`src/rtl/unidade_de_controle_defs.sv`:
```
// Shared definitions for the multi-cycle controller: opcodes, FSM state
// encodings and instruction field positions.
package unidade_de_controle_defs;

    localparam logic [2:0] OP_NOP = 3'd0;
    localparam logic [2:0] OP_LDI = 3'd1;
    localparam logic [2:0] OP_MOV = 3'd2;
    localparam logic [2:0] OP_ADD = 3'd3;
    localparam logic [2:0] OP_SUB = 3'd4;
    localparam logic [2:0] OP_AND = 3'd5;
    localparam logic [2:0] OP_OR  = 3'd6;
    localparam logic [2:0] OP_NOT = 3'd7;

    typedef enum logic [1:0] {
        S_FETCH = 2'd0,
        S_IMM   = 2'd1,
        S_EXEC  = 2'd2,
        S_WB    = 2'd3
    } state_t;

    localparam int OP_HI   = 7;
    localparam int OP_LO   = 5;
    localparam int RDST_HI = 3;
    localparam int RDST_LO = 2;
    localparam int RSRC_HI = 1;
    localparam int RSRC_LO = 0;

    // Only the arithmetic opcodes are allowed to move the carry flag.
    function automatic logic updates_carry(input logic [2:0] op);
        return (op == OP_ADD) || (op == OP_SUB);
    endfunction

endpackage

```
`src/rtl/ula.sv`:
```
// Combinational ALU: result and carry/borrow for the controller's opcodes.
module ula
    import unidade_de_controle_defs::*;
#(
    parameter int Size = 8
) (
    input  logic [2:0]      op,
    input  logic [Size-1:0] a,
    input  logic [Size-1:0] b,
    output logic [Size-1:0] y,
    output logic            cout
);

    logic [Size:0] ext_s;

    // Operation select; SUB reports borrow through the extended top bit.
    always_comb begin
        ext_s = {(Size+1){1'b0}};
        y     = {Size{1'b0}};
        cout  = 1'b0;
        case (op)
            OP_MOV: y = b;
            OP_ADD: begin
                ext_s = {1'b0, a} + {1'b0, b};
                y     = ext_s[Size-1:0];
                cout  = ext_s[Size];
            end
            OP_SUB: begin
                ext_s = {1'b0, a} - {1'b0, b};
                y     = ext_s[Size-1:0];
                cout  = ext_s[Size];
            end
            OP_AND: y = a & b;
            OP_OR:  y = a | b;
            OP_NOT: y = ~b;
            default: begin
                y    = {Size{1'b0}};
                cout = 1'b0;
            end
        endcase
    end

endmodule

```
`src/rtl/unidade_de_controle.sv`:
```
// Multi-cycle controller + ALU stage feeding a register bank through a
// single write port; instructions arrive over a valid/ready handshake.
module unidade_de_controle
    import unidade_de_controle_defs::*;
#(
    parameter int Size = 8
) (
    input  logic            clk,
    input  logic            clr,
    input  logic [Size-1:0] in_data,
    input  logic            in_valid,
    output logic            in_ready,
    input  logic [Size-1:0] rd1,
    input  logic [Size-1:0] rd2,
    output logic            we,
    output logic [Size-1:0] wd,
    output logic [1:0]      a1,
    output logic [1:0]      a2,
    output logic            zero,
    output logic            carry,
    output logic            done,
    output logic            busy
);

    state_t          state_r;
    state_t          state_nx_s;
    logic [2:0]      op_r;
    logic [1:0]      rdst_r;
    logic [Size-1:0] result_r;
    logic            cout_r;
    logic            zero_r;
    logic            carry_r;
    logic            nop_done_r;
    logic [1:0]      a1_r;
    logic [1:0]      a2_r;

    logic [2:0]      op_in_s;
    logic [1:0]      rdst_in_s;
    logic [1:0]      rsrc_in_s;
    logic            in_ready_s;
    logic            busy_s;
    logic            wb_s;
    logic [Size-1:0] alu_y_s;
    logic            alu_cout_s;

    assign op_in_s   = in_data[OP_HI:OP_LO];
    assign rdst_in_s = in_data[RDST_HI:RDST_LO];
    assign rsrc_in_s = in_data[RSRC_HI:RSRC_LO];

    ula #(.Size(Size)) u_ula (
        .op   (op_r),
        .a    (rd1),
        .b    (rd2),
        .y    (alu_y_s),
        .cout (alu_cout_s)
    );

    // State register.
    always_ff @(posedge clk) begin
        if (clr) begin
            state_r <= S_FETCH;
        end else begin
            state_r <= state_nx_s;
        end
    end

    // Next-state logic; NOP completes without leaving FETCH.
    always_comb begin
        state_nx_s = state_r;
        case (state_r)
            S_FETCH: begin
                if (in_valid) begin
                    case (op_in_s)
                        OP_NOP:  state_nx_s = S_FETCH;
                        OP_LDI:  state_nx_s = S_IMM;
                        default: state_nx_s = S_EXEC;
                    endcase
                end else begin
                    state_nx_s = S_FETCH;
                end
            end
            S_IMM: begin
                if (in_valid) begin
                    state_nx_s = S_WB;
                end else begin
                    state_nx_s = S_IMM;
                end
            end
            S_EXEC:  state_nx_s = S_WB;
            S_WB:    state_nx_s = S_FETCH;
            default: state_nx_s = S_FETCH;
        endcase
    end

    // State-decoded control outputs.
    always_comb begin
        in_ready_s = 1'b0;
        busy_s     = 1'b1;
        wb_s       = 1'b0;
        case (state_r)
            S_FETCH: begin
                in_ready_s = 1'b1;
                busy_s     = 1'b0;
            end
            S_IMM:   in_ready_s = 1'b1;
            S_EXEC:  in_ready_s = 1'b0;
            S_WB:    wb_s = 1'b1;
            default: begin
                in_ready_s = 1'b0;
                busy_s     = 1'b1;
                wb_s       = 1'b0;
            end
        endcase
    end

    // Datapath: field latch, result capture, address registers and flags.
    // a1/a2 are loaded one edge ahead so they are valid throughout EXEC/WB.
    always_ff @(posedge clk) begin
        if (clr) begin
            op_r       <= 3'd0;
            rdst_r     <= 2'd0;
            result_r   <= {Size{1'b0}};
            cout_r     <= 1'b0;
            zero_r     <= 1'b0;
            carry_r    <= 1'b0;
            nop_done_r <= 1'b0;
            a1_r       <= 2'd0;
            a2_r       <= 2'd0;
        end else begin
            nop_done_r <= 1'b0;
            case (state_r)
                S_FETCH: begin
                    if (in_valid) begin
                        op_r       <= op_in_s;
                        rdst_r     <= rdst_in_s;
                        nop_done_r <= (op_in_s == OP_NOP);
                        if ((op_in_s != OP_NOP) && (op_in_s != OP_LDI)) begin
                            a1_r <= rdst_in_s;
                            a2_r <= rsrc_in_s;
                        end
                    end
                end
                S_IMM: begin
                    if (in_valid) begin
                        result_r <= in_data;
                        a1_r     <= rdst_r;
                    end
                end
                S_EXEC: begin
                    result_r <= alu_y_s;
                    cout_r   <= alu_cout_s;
                end
                S_WB: begin
                    zero_r <= (result_r == {Size{1'b0}});
                    if (updates_carry(op_r)) begin
                        carry_r <= cout_r;
                    end
                end
                default: nop_done_r <= 1'b0;
            endcase
        end
    end

    // A reset landing on the WB cycle must suppress the write immediately.
    assign we       = wb_s & ~clr;
    assign done     = nop_done_r | (wb_s & ~clr);
    assign wd       = result_r;
    assign in_ready = in_ready_s;
    assign busy     = busy_s;
    assign a1       = a1_r;
    assign a2       = a2_r;
    assign zero     = zero_r;
    assign carry    = carry_r;

endmodule

```
`config.mk`:
```
export PLATFORM = asap7
export DESIGN_NAME = unidade_de_controle
export DESIGN_NICKNAME = d
export VERILOG_FILES = /design/src/rtl/unidade_de_controle_defs.sv /design/src/rtl/ula.sv /design/src/rtl/unidade_de_controle.sv
export SDC_FILE = /design/constraint.sdc
export NUM_CORES = 1
export LEC_CHECK = 0
export BUFFER_PORTS_ARGS = -buffer_cell BUFx2_ASAP7_75t_R
export CORE_ASPECT_RATIO = 0.8
export CORE_MARGIN = 1.2
export CORE_UTILIZATION = 63
export CORNER = TC
export CTS_BUF_LIST = BUFx8_ASAP7_75t_R
export DETAILED_ROUTE_END_ITERATION = 6
export GPL_TIMING_DRIVEN = 0
export HOLD_SLACK_MARGIN = 5.0
export PLACE_DENSITY = 0.89
export SYNTH_ARGS = -nofsm -noshare
export SYNTH_HDL_FRONTEND = slang
export SYNTH_SLANG_ARGS = --single-unit
```
`constraint.sdc`:
```
# times in ps, capacitances in fF
create_clock -name clk -period 590 [get_ports clk]
set_clock_uncertainty 5 [all_clocks]
set_input_delay 118 -clock clk [delete_from_list [all_inputs] [get_ports clk]]
set_output_delay 118 -clock clk [all_outputs]
set_load 3 [all_outputs]
```
# Word-level counts from Yosys, hierarchy flattened
# Cells that the tools add are included.
[word_totals] regBits=23 in_bits=27
[op_classes] add_sub_neg=2 eq_ne=14 muxes=15 bitwise=8 reduce_logical=15
[ops] cell="$pmux 8 s6" count=1
[ops] cell="$pmux 8 s2" count=1
[ops] cell="$eq 3x3->1 const B" count=4
[ops] cell="$mux 2" count=5
[ops] cell="$add 8x8->9" count=1
[ops] cell="$sub 8x8->9" count=1
[ops] cell="$and 8x8->8" count=1
[ops] cell="$logic_not 8->1" count=1
[ops] cell="$mux 8" count=1
[ops] cell="$not 8->8" count=1
[ops] cell="$or 8x8->8" count=1
[ops] cell="$pmux 2 s2" count=2
[ops] cell="$pmux 2 s4" count=1
[ops] cell="$eq 3x2->1 const B" count=2
[ops] cell="$ne 2x2->1 const B" count=3
[ops] cell="$reduce_and 2->1" count=3
[ops] cell="$eq 2x2->1 const B" count=2
[ops] cell="$reduce_and 4->1" count=1
[ops] cell="$reduce_bool 2->1" count=2
[ops] cell="$eq 3x1->1 const B" count=1
[ops] cell="$logic_not 3->1" count=1
[ops] cell="$mux 1" count=3
[ops] cell="$ne 3x1->1 const B" count=1
[ops] cell="$not 1->1" count=3
[ops] cell="other kinds (11)" count=11

# Longest topological paths before layout
[depth] word_depth=5 depth_mapped=11 ltp_nobuf=11

# Cells and area by module
# From an unflattened synthesis, not the netlist that was laid out.
[hier_totals] hier_cells=300 hier_area_um2=34.788
[modules_own_cells] module="unidade_de_controle" instances=1 cells_per_inst=140 area_per_inst_um2=18.035
[modules_own_cells] module="ula" instances=1 cells_per_inst=160 area_per_inst_um2=16.752

# Least setup slack after synthesis
# Ideal clock, no wire load.
[synth_path] path_kind="input -> register" startpoint="in rd1[0]" endpoint="reg result_r[7], in the netlist wd[7]" setup_ps=6.8 arrival_ps=385.6 setup_slack_ps=192.6 cell_stages=11 n_path_buf=0 cell_sequence="AND2x2 > FAx1 > INVx1 > FAx1 > INVx1 > AO21x1 > AO221x1 > OA211x2 > XNOR2x1 > AO32x1 > OA211x2"
[synth_via] elab_chain_cells=3 elab_cells_between_ends=4
[synth_rtl] element="start: declaration" line="unidade_de_controle.sv:13" text="input logic [Size-1:0] rd1,"
[synth_rtl] element="$sub 8x8->9 / $add 8x8->9 (equally long branches)" line="ula.sv:29, ula.sv:24"
[synth_rtl] element="$pmux 8 s6 (*)" line="ula.sv:21" text="case (op)"
[synth_rtl] element="$pmux 8 s2 (*)" line="unidade_de_controle.sv:131" text="case (state_r)"
[synth_rtl] element="end signal: assignment" line="unidade_de_controle.sv:122" text="result_r <= {Size{1'b0}};"
[synth_rtl] element="end signal: assignment" line="unidade_de_controle.sv:145" text="result_r <= in_data;"
[synth_rtl] element="end signal: assignment" line="unidade_de_controle.sv:150" text="result_r <= alu_y_s;"
[synth_rtl] element="end: declaration" line="unidade_de_controle.sv:29" text="logic [Size-1:0] result_r;"
# Every way passes the cells marked *; elsewhere a longest branch is shown, timed or not.
# A chain may end at the register's enable or synchronous reset.

# Worst setup path after layout
# Ends and elaborated chain as after synthesis.

==> metrics.txt <==
Crit. End Element flop; most frequent cells in the layout BUFx2, INVx1, AO21x1; area leader, netlist DFFHQNx1; Setup CP Type primary input to flop; post-cts resize count 0; H-tree levels 1; M2 Wirelength 257 µm; Max Freq 2530 MHz; max cap viols 0; GP Congestion 0.577; Seq cells post-synth 23; Detail Placement HPWL 558 µm; unrepaired setup endpoints after global routing false; Max IR drop VDD 1.54 mV; Worst setup SP type primary input; Detail Route Antenna Nets 0; via count 2,759; die footprint 91.2 µm²; dpl ws 148 ps; sequential group share of total power 34.7%; # DRC 0; Leak 30.1 nW; routed len/inst 1.88 µm; DRT iter0 DRCs 98; total gr overflow 0; Hold Path Class flop to flop; Distinct cells, synth 34; Ports 45; vias in the first global route 2,400; share of cells above drive strength 1 41.1%; core area 49.3 µm²; Final Hold Fails 0; post-route cell area 37.0 µm²; top-area cell type share of the netlist area 20.9%; register area share after synthesis 20.9%; Final nets 357; CP max stage cell OA211x2; logic gate share of total power 45.0%; Net Sw Power 0.0000557 W; DRT Wirelength 700 µm; Die Wd 10.4 µm; hold buffers post-CTS 0; Slew @ Worst Pin 66.9 ps; row cnt 23; Cells after Synth 282; Power Internal 0.000107 W; final worst-path cycle share 66.9%; diode count 0; Initial Util 65.2%; CTS clk-pin slew, worst paths 16 ps; Ys Warns 1; M4 WL 103 µm; Post-Layout Cell Count 372; Clock Tree Buf Depth 2; pwr/cell area 4400 mW/mm²; max-slew violations 0; max incr delay on CP 38 ps; status complete, no violations; Rel. slew slack 79.1%; Area growth syn-to-layout 15.1%; postcts setup bufs 0; placed insts 368; clock root buffer BUFx8; Syn Std Cell Area 32.1 µm²; placed inst area 36.4 µm²; IO Port Bufs 40; Critical Path RT 627 ps; final core occ 75.0%; crit path cell chain BUFx2 -> AND2x2 -> FAx1 -> INVx1 -> FAx1 -> INVx1 -> AO21x1 -> AO221x1 -> OA211x2 -> XNOR2x1 -> AO32x1 -> OA211x2; minimum clock period 395 ps; largest cells by area after synthesis DFFHQNx1, OA211x2, AO21x1; Clock Latency Late Sink 46 ps; largest net degree at the start of global routing 14; total CTS buffers 3; TritonCTS clock tree built; most common cell after layout, fill and taps aside BUFx2; Final Setup Violations 0; syn_nets 312; post-synthesis average cell area 0.114 µm²; DR WL M3 302 µm; chip height 8.79 µm; Global Route Usage Sum 9.32%; clock network fraction of design power 20.3%; TNS Setup 0 ps; Sw Share 34.2%; Fill cells 268; first-pass GRT wire length 1110 µm; Pre-antenna DRT Iters 4; worst-path maximum fanout 6; Final Worst Setup Slack 195 ps; vias per inst 7.42; crit path DAT 432 ps; CTS Sinks 23
[cells by family after synthesis]
group	count (synthesis)	synth area share [%]
DFF	23	20.9
AOI/OAI and AO/OA	102	37.1
xor gates and xnor gates	13	6.67
buffers and inverters	65	11.8
adders and majority gates	8	3.95
and+or+nand+nor	71	19.6
[sequential cells by signal, summed over array words and instances (netlist names)]
register / flops
op_r: 3
state_r: 2
a2: 2
carry: 1
nop_done_r: 1
wd: 8
rdst_r: 2
a1: 2
zero: 1
cout_r: 1
[power groups by stage]
stage          sequential [W]  combinational, W  clock [W]
2_1_floorplan       0.0000578         0.0000581          0
3_3_place_gp        0.0000580         0.0000718          0
3_5_place_dp        0.0000581         0.0000725          0
4_1_cts             0.0000566         0.0000728  0.0000329
5_1_grt             0.0000567         0.0000763  0.0000346
6_report            0.0000566         0.0000732  0.0000330
[worst paths after layout]
path                                            from                 end  slack [ps]  cells after the start
worst max-delay path                          rd1[0]  wd[7]$_SDFFE_PP0P_         195                     12
worst min-delay path              a1[1]$_SDFFE_PP0P_  a1[1]$_SDFFE_PP0P_          53                      1
worst max register to register  op_r[2]$_SDFFE_PP0P_  wd[4]$_SDFFE_PP0P_         291                      8
worst min register to register    a1[1]$_SDFFE_PP0P_  a1[1]$_SDFFE_PP0P_          53                      1
[cells in the mapped netlist]
cell type and number:
XNOR2x1 4, MAJx2 5, INVx1 45, AND3x1 9, AOI21x1 2, XNOR2x2 7, AOI22x1 4, AO21x1 29
OAI21x1 1, NOR2x1 10, AO32x1 5, OR2x4 1, OR5x1 1, NAND2x1 23, OA211x2 25, OR3x1 7
AND2x2 12, OA21x2 10, OR2x2 6, XOR2x2 2, INVx2 1, AO221x1 17, AO211x2 1, OA22x2 1
FAx1 3, AOI211x1 2, DFFHQNx1 23, BUFx6f 3, BUFx2 12, AO22x1 4, AND4x1 2, INVx5 1
AOI221x1 1, BUFx4f 3
[routing by layer]
layer	GRT usage, %	share of wire [%]	vias up
M6	0	0	0
M4	2.23	15	32
M5	3.91	5.3	0
M7	0	0	-
M2	23.4	37	1403
M1	-	-	1068
M3	16.0	43	256
[critical path, delay by kind of cell]
kind | cells | cell delay (ps)
compound gates | 5 | 159
buf+inv | 3 | 62
simple gates | 1 | 26
fa+ha+maj | 2 | 44
xor+xnor | 1 | 22
[per-stage QoR]
stage	total power (W)	hold slack [ps]
5_1_grt	0.000168	55.9
6_report	0.000163	53.2
3_3_place_gp	0.000130	53.4
3_5_place_dp	0.000131	53.7
4_1_cts	0.000162	53.9
2_1_floorplan	0.000116	51.4
[area by class of cell]
class | instances | area, µm² | share of cell area (%)
multi-input cells | 194 | 21.6 | 58.5
flip-flops and latches | 23 | 6.71 | 18.1
repair buffers | 40 | 2.92 | 7.89
inverters | 47 | 2.13 | 5.76
plain buffers | 18 | 1.66 | 4.50
well taps | 46 | 1.34 | 3.63
clock buffers | 3 | 0.525 | 1.42
clock inverters | 1 | 0.0583 | 0.158
No activity file was read; power rests on OpenSTA's default activity.
